$ cat src/rtl/d_mem_pkg.sv
// -----------------------------------------------------------------------------
// d_mem_pkg
// Shared definitions for the D-format data-memory responder.
//   state_t : responder FSM states (IDLE, WR, RD, RESP)
//   size_t  : request size encoding, matches op[10] (SIZE_B byte, SIZE_D dword)
//   BEATS_D / BEATS_B : RAM beats per doubleword / byte access
//   RD_LAT  : cycles from a RAM read issue to its data on mem_rdata
// -----------------------------------------------------------------------------
package d_mem_pkg;

    typedef enum logic [1:0] {
        IDLE = 2'd0,
        WR   = 2'd1,
        RD   = 2'd2,
        RESP = 2'd3
    } state_t;

    typedef enum logic {
        SIZE_B = 1'b0,
        SIZE_D = 1'b1
    } size_t;

    localparam int BEATS_D = 8;
    localparam int BEATS_B = 1;
    localparam int RD_LAT  = 1;

endpackage

$ cat src/rtl/d_mem_lane_shift.sv
// -----------------------------------------------------------------------------
// d_mem_lane_shift
// 64-bit little-endian byte-lane register shared by stores and loads.
//   i_clk, i_rst_n : clock, asynchronous active-low reset
//   i_load         : latch i_wdata (store accepted)
//   i_clear        : clear all lanes (load accepted)
//   i_cap_en       : write i_cap_byte into lane i_cap_idx
//   i_size_d       : 1 = doubleword access, 0 = byte access
//   i_wdata        : store data to latch
//   i_rd_idx       : lane presented on o_byte (store beat index)
//   i_cap_idx      : lane receiving the captured load byte
//   i_cap_byte     : byte returned by RAM
//   o_byte         : store byte for the current beat
//   o_merged       : lanes with the incoming byte already inserted, upper
//                    lanes forced to zero on byte accesses
// -----------------------------------------------------------------------------
module d_mem_lane_shift (
    input  logic        i_clk,
    input  logic        i_rst_n,
    input  logic        i_load,
    input  logic        i_clear,
    input  logic        i_cap_en,
    input  logic        i_size_d,
    input  logic [63:0] i_wdata,
    input  logic [2:0]  i_rd_idx,
    input  logic [2:0]  i_cap_idx,
    input  logic [7:0]  i_cap_byte,
    output logic [7:0]  o_byte,
    output logic [63:0] o_merged
);

    logic [63:0] r_lanes;

    assign o_byte = r_lanes[{i_rd_idx, 3'b000} +: 8];

    // The merged view lets the top register the final load word in the same
    // edge that captures the last byte, saving a cycle of latency.
    always_comb begin
        o_merged = r_lanes;
        o_merged[{i_cap_idx, 3'b000} +: 8] = i_cap_byte;
        if (!i_size_d) begin
            o_merged[63:8] = '0;
        end
    end

    always_ff @(posedge i_clk or negedge i_rst_n) begin
        if (!i_rst_n) begin
            r_lanes <= '0;
        end else if (i_clear) begin
            r_lanes <= '0;
        end else if (i_load) begin
            r_lanes <= i_wdata;
        end else if (i_cap_en) begin
            r_lanes <= o_merged;
        end
    end

endmodule

$ cat src/rtl/d_mem_responder.sv
// -----------------------------------------------------------------------------
// d_mem_responder
// Serialises one LDUR/STUR-family request onto a byte-wide synchronous RAM,
// little-endian, and returns a single-cycle response.
//   clock, reset         : rising-edge clock, asynchronous active-low reset
//   req_valid/req_ready  : request handshake (ready only in IDLE)
//   req_write            : 1 store, 0 load
//   req_size             : 1 doubleword (8 beats), 0 byte (1 beat)
//   req_addr, req_wdata  : byte address (truncated to ADDR_W), store data
//   rsp_valid            : one-cycle completion pulse
//   rsp_rdata            : load data (byte loads zero-extended), held
//   rsp_err              : error flag with rsp_valid
//   mem_en/we/addr/wdata : RAM request port (registered)
//   mem_rdata            : RAM read byte, one cycle after the read issue
// Optional build macro D_MEM_ALIGN_CHECK_EN: misaligned doublewords and
// addresses beyond ADDR_W respond immediately with rsp_err=1 and no RAM
// beats. Without it rsp_err is always 0 and such accesses wrap.
// -----------------------------------------------------------------------------
module d_mem_responder
    import d_mem_pkg::*;
#(
    parameter int ADDR_W = 16
) (
    input  logic              clock,
    input  logic              reset,
    input  logic              req_valid,
    output logic              req_ready,
    input  logic              req_write,
    input  logic              req_size,
    input  logic [63:0]       req_addr,
    input  logic [63:0]       req_wdata,
    output logic              rsp_valid,
    output logic [63:0]       rsp_rdata,
    output logic              rsp_err,
    output logic              mem_en,
    output logic              mem_we,
    output logic [ADDR_W-1:0] mem_addr,
    output logic [7:0]        mem_wdata,
    input  logic [7:0]        mem_rdata
);

    state_t              r_state;
    size_t               r_size;
    logic                r_req_ready;
    logic                r_rsp_valid;
    logic                r_rsp_err;
    logic [63:0]         r_rsp_rdata;
    logic                r_mem_en;
    logic                r_mem_we;
    logic [ADDR_W-1:0]   r_mem_addr;
    logic [7:0]          r_mem_wdata;
    logic [3:0]          r_beat;      // next beat index to issue
    logic [2:0]          r_cap;       // next lane to capture on loads
    logic [RD_LAT-1:0]   r_rd_pipe;   // read issues in flight toward mem_rdata

    logic                w_accept;
    logic                w_bad;
    logic [3:0]          w_nbeats;
    logic [2:0]          w_last_cap;
    logic                w_cap_en;
    logic [7:0]          w_lane_byte;
    logic [63:0]         w_merged;

    assign w_accept   = req_valid && r_req_ready;
    assign w_nbeats   = (r_size == SIZE_D) ? 4'(BEATS_D) : 4'(BEATS_B);
    assign w_last_cap = 3'(w_nbeats - 4'd1);
    assign w_cap_en   = (r_state == RD) && r_rd_pipe[RD_LAT-1];

`ifdef D_MEM_ALIGN_CHECK_EN
    assign w_bad = (req_size && (req_addr[2:0] != 3'b000)) ||
                   (req_addr[63:ADDR_W] != '0);
`else
    logic w_unused_addr_hi;
    assign w_unused_addr_hi = ^req_addr[63:ADDR_W];
    assign w_bad            = 1'b0;
`endif

    d_mem_lane_shift u_lanes (
        .i_clk      (clock),
        .i_rst_n    (reset),
        .i_load     (w_accept && req_write),
        .i_clear    (w_accept && !req_write),
        .i_cap_en   (w_cap_en),
        .i_size_d   (r_size == SIZE_D),
        .i_wdata    (req_wdata),
        .i_rd_idx   (r_beat[2:0]),
        .i_cap_idx  (r_cap),
        .i_cap_byte (mem_rdata),
        .o_byte     (w_lane_byte),
        .o_merged   (w_merged)
    );

    always_ff @(posedge clock or negedge reset) begin
        if (!reset) begin
            r_state     <= IDLE;
            r_size      <= SIZE_B;
            r_req_ready <= 1'b1;
            r_rsp_valid <= 1'b0;
            r_rsp_err   <= 1'b0;
            r_rsp_rdata <= '0;
            r_mem_en    <= 1'b0;
            r_mem_we    <= 1'b0;
            r_mem_addr  <= '0;
            r_mem_wdata <= '0;
            r_beat      <= '0;
            r_cap       <= '0;
            r_rd_pipe   <= '0;
        end else begin
            // Track read issues so captures land exactly RD_LAT cycles later.
            r_rd_pipe[0] <= r_mem_en && !r_mem_we;
            for (int i = 1; i < RD_LAT; i++) begin
                r_rd_pipe[i] <= r_rd_pipe[i-1];
            end

            case (r_state)
                IDLE: begin
                    if (w_accept) begin
                        r_req_ready <= 1'b0;
                        r_size      <= size_t'(req_size);
                        r_beat      <= 4'd1;
                        r_cap       <= '0;
                        if (w_bad) begin
                            r_rsp_valid <= 1'b1;
                            r_rsp_err   <= 1'b1;
                            r_state     <= RESP;
                        end else begin
                            // Beat 0 goes out directly from the request.
                            r_mem_en   <= 1'b1;
                            r_mem_we   <= req_write;
                            r_mem_addr <= req_addr[ADDR_W-1:0];
                            if (req_write) begin
                                r_mem_wdata <= req_wdata[7:0];
                                r_state     <= WR;
                            end else begin
                                r_state     <= RD;
                            end
                        end
                    end
                end

                WR: begin
                    if (r_beat == w_nbeats) begin
                        r_mem_en    <= 1'b0;
                        r_mem_we    <= 1'b0;
                        r_rsp_valid <= 1'b1;
                        r_state     <= RESP;
                    end else begin
                        r_mem_addr  <= r_mem_addr + 1'b1;
                        r_mem_wdata <= w_lane_byte;
                        r_beat      <= r_beat + 4'd1;
                    end
                end

                RD: begin
                    if (r_beat == w_nbeats) begin
                        r_mem_en <= 1'b0;
                    end else begin
                        r_mem_addr <= r_mem_addr + 1'b1;
                        r_beat     <= r_beat + 4'd1;
                    end
                    if (w_cap_en) begin
                        r_cap <= r_cap + 3'd1;
                        if (r_cap == w_last_cap) begin
                            r_rsp_rdata <= w_merged;
                            r_rsp_valid <= 1'b1;
                            r_state     <= RESP;
                        end
                    end
                end

                RESP: begin
                    r_rsp_valid <= 1'b0;
                    r_rsp_err   <= 1'b0;
                    r_req_ready <= 1'b1;
                    r_state     <= IDLE;
                end

                default: r_state <= IDLE;
            endcase
        end
    end

    assign req_ready = r_req_ready;
    assign rsp_valid = r_rsp_valid;
    assign rsp_rdata = r_rsp_rdata;
    assign rsp_err   = r_rsp_err;
    assign mem_en    = r_mem_en;
    assign mem_we    = r_mem_we;
    assign mem_addr  = r_mem_addr;
    assign mem_wdata = r_mem_wdata;

endmodule

$ cat config.mk
export PLATFORM = ihp-sg13g2
export DESIGN_NAME = d_mem_responder
export DESIGN_NICKNAME = d
export VERILOG_FILES = /design/src/rtl/d_mem_pkg.sv /design/src/rtl/d_mem_lane_shift.sv /design/src/rtl/d_mem_responder.sv
export SDC_FILE = /design/constraint.sdc
export NUM_CORES = 1
export LEC_CHECK = 0
export ABC_CLOCK_PERIOD_IN_PS = 2500
export BUFFER_PORTS_ARGS = -buffer_cell sg13g2_buf_4
export CORE_MARGIN = 30
export CORE_UTILIZATION = 35
export CTS_CLUSTER_DIAMETER = 40
export DETAILED_ROUTE_END_ITERATION = 16
export GPL_TIMING_DRIVEN = 0
export PLACE_DENSITY_LB_ADDON = 0.15
export SKIP_CTS_REPAIR_TIMING = 1
export SYNTH_ARGS = -nofsm -noshare
export SYNTH_HDL_FRONTEND = slang
export SYNTH_HIERARCHICAL = 1
export SYNTH_SLANG_ARGS = --single-unit
$ cat constraint.sdc
create_clock -name clock -period 2.5 [get_ports clock]
set_input_delay 0.5 -clock clock [delete_from_list [all_inputs] [get_ports clock]]
set_output_delay 0.5 -clock clock [all_outputs]
set_load 0.02 [all_outputs]
* After elaboration in Yosys (flattened, before gate mapping)
Index checks and enable logic that the tools add are counted.
Word-level totals: register bits 167, bits of input ports 141, output and inout port bits 93, logic and storage cells 95
Cells by class: add/subtract/negate cells 5, eq/ne operators 13, shifts and indexed selects 3, mux-type cells 36, bitwise logic cells 1, reductions and logical operators 24
Operators by type and width (count):
- two-way mux 64 bit | 3
- bitwise mux 64 bit | 1
- variable shift 8 x 8 -> 64 bit, first input constant | 1
- indexed part select 64 x 7 -> 8 bit | 1
- indexed part select 8 x 8 -> 64 bit | 1
- two-way mux 56 bit | 1
- two-way mux 16 bit | 2
- case mux 16 bit (2 select lines) | 1
- two-way mux 8 bit | 3
- adder 16 x 1 -> 16 bit, second input constant | 1
- case mux 8 bit (2 select lines) | 1
- AND reduction 3 bit | 5
- two-way mux 4 bit | 3
- AND reduction 4 bit | 3
- two-way mux 2 bit | 5
- inequality test 2 bit, second input constant | 5
- negation 6 -> 8 bit | 1
- case mux 2 bit (4 select lines) | 1
- case mux 4 bit (2 select lines) | 1
- nonzero test 2 bit | 4
- two-way mux 1 bit | 7
- two-way mux 3 bit | 2
- inequality test 2 x 1 -> 1 bit, second input constant | 3
- case mux 1 bit (2 select lines) | 3
- 16 further kinds | 23

* Longest topological paths before layout
depth in word-level cells 7, gate-level depth with buffers 11, gate-level depth less buffers 8

* Cells and area by module
Netlist, hierarchy kept.
Modules (own cells, without submodules):
- d_mem_lane_shift | times used 1, cells each 634, area each 10280.4 um^2, seq. area each 3135.3 um^2
- d_mem_responder | times used 1, cells each 397, area each 8445.4 um^2, seq. area each 5045.8 um^2

* Worst setup path before layout
OpenSTA, ideal clock, no wires.
kind input -> register, start in req_valid, end reg r_mem_wdata[0] (netlist: mem_wdata[0]), setup time 0.122 ns, data arrival time 1.288 ns, required time 2.378 ns, path slack 1.090 ns, stages 5, path buffers 0, cells stage by stage nor2b_1 -> and2_1 -> nor2_1 -> nor3_2 -> mux2_1
On the way: cells in the longest elaborated chain, start to end 3
Ends and longest elaborated chain:
- start: declaration | RTL line d_mem_responder.sv:26 | input logic req_valid,
- logical AND 1 bit | RTL line d_mem_responder.sv:64 | assign w_accept = req_valid && r_req_ready;
- inequality test 2 bit (no line)
- AND reduction 4 bit (no line)
- end signal: assignment | RTL line d_mem_responder.sv:132 | r_mem_wdata <= req_wdata[7:0];
- end signal: assignment | RTL line d_mem_responder.sv:149 | r_mem_wdata <= w_lane_byte;
- end: declaration | RTL line d_mem_responder.sv:51 | logic [7:0] r_mem_wdata;
No other way between the ends. A chain may end at the register's enable or synchronous reset.

* Worst setup path in the final report
start reg r_state[0], end reg r_rsp_rdata[5] (netlist: rsp_rdata[5])
On the way: cells in the longest elaborated chain, start to end 3
Ends and longest elaborated chain:
- start: declaration | RTL line d_mem_responder.sv:42 | state_t r_state;
- start signal: assignment | RTL line d_mem_responder.sv:95 | r_state <= IDLE;
- start signal: assignment | RTL line d_mem_responder.sv:125 | r_state <= RESP;
- start signal: assignment | RTL line d_mem_responder.sv:133 | r_state <= WR;
- == test 2 bit (*) | RTL line d_mem_responder.sv:67, d_mem_responder.sv:115
- logical AND 1 bit | RTL line d_mem_responder.sv:67 | assign w_cap_en = (r_state == RD) && r_rd_pipe[RD_LAT-1];
- AND reduction 3 bit (no line) (*)
- end signal: assignment | RTL line d_mem_responder.sv:164 | r_rsp_rdata <= w_merged;
- end: declaration | RTL line d_mem_responder.sv:47 | logic [63:0] r_rsp_rdata;
Every way passes the cells marked *; elsewhere a longest branch is shown, timed or not.

==> impl_results.md <==
* Outcome: finished with violations
* Failing checks: fanout limit
* Ys flop type: dfrbpq_1
* Initial antenna violation count at 0
* DR WL/cell at 42.16 µm
* Area share of and/or/nand/nor cells after synthesis at 13.70%
* Worst Max-Slew Pin Slew at 0.3901 ns
* Most Frequent Cell on Critical Path: buf_1
* Slowest cell delay on critical path at 0.33 ns
* Metal4 routed wirelength at 2504 µm
* Design Area, Final at ~24000 µm²
* Drt pass-1 iters at 5
* Setup Skew at 0.007309 ns
* Syn avg cell area at 18.16 µm²
* Critical path origin: r_state[0]
* Routed wl Metal3 at 28000 µm
* R2R cell count at 10
* Worst-path cell chain: buf_4 > buf_1 > inv_1 > nand2_1 > nor2_1 > buf_2 > buf_1 > buf_2 > buf_1 > mux2_1
* WHS Path Cells at 2
* Worst-path clk slew at 0.03 ns
* Warnings from Yosys at 4
* Clock buffer depth at 3
* Fin crit share at between 80 and 90%
* Area of the die at 84860 µm²
* Initial Util at 35.18%
* Routed WL at roughly 58000 µm
* Number of port buffers at 184
* Number of max-cap violations at 0
* Post-synthesis compound-gate area fraction at 13.21%
* First-pass GRT wire length at roughly 83000 µm
* CTS tree: done
* Worst hold path class: reg -> reg
* Post-synthesis mux area share at between 20% and 30%
* WP data arrival at around 2.4 ns
* Hpwl dp at 47840 µm
* Min Tclk post-route at 2.194 ns
* Leakage at roughly 2000 nW
* 1st-iter DRT viols at 638
* Inserted Clock Buffers at 49
* GP Congestion at 0.5402
* Largest cells by area after synthesis: dfrbpq_1 44%, mux2_1 16%, a21oi_1 5.2%
* Total power at around 13 mW
* Total negative slack at 0 ns
* XOR/XNOR Fraction of Synth Area at 0%
* HP Start: mem_addr[13]
* Peak supply drop at roughly 0.0090 V
* Clk Latency, worst-skew pair at 0.37 ns
* Crit path max fanout at 8
* Hold Path Sink: mem_addr[13]
* Finish-stage setup viols at 0
* Commonest cells after routing, fill and taps aside: 197 x buf_4, 167 x dfrbpq_1, 165 x mux2_1, 154 x buf_1, 108 x a21oi_1
* Critical R2R Capture: rsp_rdata[5]
* Post-route DRC at 0
* Fraction of layout cells with a size suffix above 1 at 23.88%
* Placed Area at ~22000 µm²
* Synth top area share at 43.69%
* Max Clock Freq at 455.8 MHz
* Worst hold margin at just over 0.3 ns
* Ports at 234
* R2R setup slack at 0.31 ns
* Max-fanout violation count at 1
* Grt total ovfl at 0
* Num Clock Sinks at between 150 and 200
* Antenna diodes at 0
* Drt via density at 6.768
* DR vias at 9354
* Distinct cells, synth at 36
* Fin nets at 1518
* FF+latch count, synth at between 150 and 200
* Die height at 291.3 µm
* Cell Area, Synth at 18730 µm²
* Largest net degree at the start of global routing at 17
* Well Taps at 0
* Antenna Nets Post-Route at 0
* Die Wd at 291.3 µm
* Required @ worst endpoint at 2.75 ns
* Synth Net Count at 1172
* Area grow syn2layout at 26.80%
* RSZ-0062 raised after global routing: no
* Core area at around 53000 µm²
* Post-synthesis sequential area ratio at 43.69%
* RR Startpoint: r_state[0]
* Slew headroom at 84.44%
* Final Max Slew Viols at 0
* Area leader, netlist: dfrbpq_1
* Commonest non-fill, non-tap cell in the layout: buf_4
* Clk root buf: buf_8
* Row count at 61
* CP endpoint kind: flip-flop
* Largest family of logic cells by synthesized area: multiplexers
* Post-Syn Instances at around 1000
* Hold Fails Final Rpt at 0
* Crit-path slowest cell: buf_1
* Metal2 WL at 27620 µm
* Pwr Density at around 560 nW/µm²
* Nature of the critical path startpoint: flip-flop
* Worst Setup Path Type: reg -> reg
* Htree depth at 5
* Total GRT Usage at a little under 9%
* Vias in the first global route at 9865
-- where the power goes --
group,switching [mW],total (mW),internal [mW]
Combinational,2.28,4.97,2.69
Sequential,0.671,5.46,4.79
Clock,0.922,2.83,1.91
Total,3.87,13.3,9.39
-- worst max-delay path, delay by kind of cell, from the launching register on --
family,cells,cell delay [ns]
buffers and inverters,7,1.44
AND/OR/NAND/NOR,2,0.22
flip-flops,1,0.18
multiplexers,1,0.24
-- metrics by stage --
| stage | setup slack [ns] | utilization (%) | std cells |
|---|---|---|---|
| 4_1_cts | 0.2978 | 44.60 | 1382 |
| 6_report | 0.3061 | 44.60 | 1382 |
| 5_1_grt | 0.1491 | 44.60 | 1382 |
| 2_1_floorplan | 1.090 | - | 1031 |
| 3_3_place_gp | 0.5458 | 40.19 | 1215 |
| 3_5_place_dp | 0.1101 | 41.71 | 1326 |
-- worst max-delay path by stage --
stage          slack, ns                  end  depth (start not counted)
2_1_floorplan       1.09         mem_wdata[0]                          5
3_3_place_gp        0.55  u_lanes/r_lanes[20]                          7
3_5_place_dp        0.11  u_lanes/r_lanes[48]                         10
4_1_cts             0.30        rsp_rdata[14]                         10
5_1_grt             0.15        rsp_rdata[14]                         10
6_report            0.31         rsp_rdata[5]                         10
-- Yosys cell counts, types with 11 or more instances --
library cell and instances:
buf_1 43, nand3_1 11, inv_1 76, mux2_2 12, mux2_1 165, nor2_1 14
a22oi_1 16, nor3_1 23, mux4_1 16, nand2_1 52, buf_8 13, a21oi_1 108
dfrbpq_1 167, o21ai_1 46, buf_4 13, nor2b_1 12, and3_1 35, and2_1 66
a221oi_1 57, buf_2 27
-- layer usage --
metal | vias up | share of wire (%) | global-route usage, %
Metal5 | - | 0.24 | 0
Metal4 | 11 | 4.3 | 0.1309
Metal3 | 314 | 48 | 15.39
Metal2 | 4478 | 47 | 20.75
Metal1 | 4551 | - | -
-- registers in the layout, summed over array words and instances (netlist names), 2 cells and up --
signal,cells
r_state,2
r_cap,3
rsp_rdata,64
u_lanes/r_lanes,64
mem_addr,16
r_beat,4
mem_wdata,8
-- final cells by class --
type                       instances  area [µm²]
buffer                           100        1234
clock buffer                      49        1504
clock inverter                     7       38.10
fill                            3229       29490
inverter                          77       420.9
multi-input combinational        686        8883
sequential                       167        8181
tie                                1       7.258
timing repair buffer             295        3476
-- cell families (layout without fill, tap and decap cells) --
group	Yosys count	in the layout
simple gates	260	260
compound gates	233	233
mux	193	193
buf+inv	177	528
flops	167	167
other cells	1	1
No activity file was read; power rests on OpenSTA's default activity.
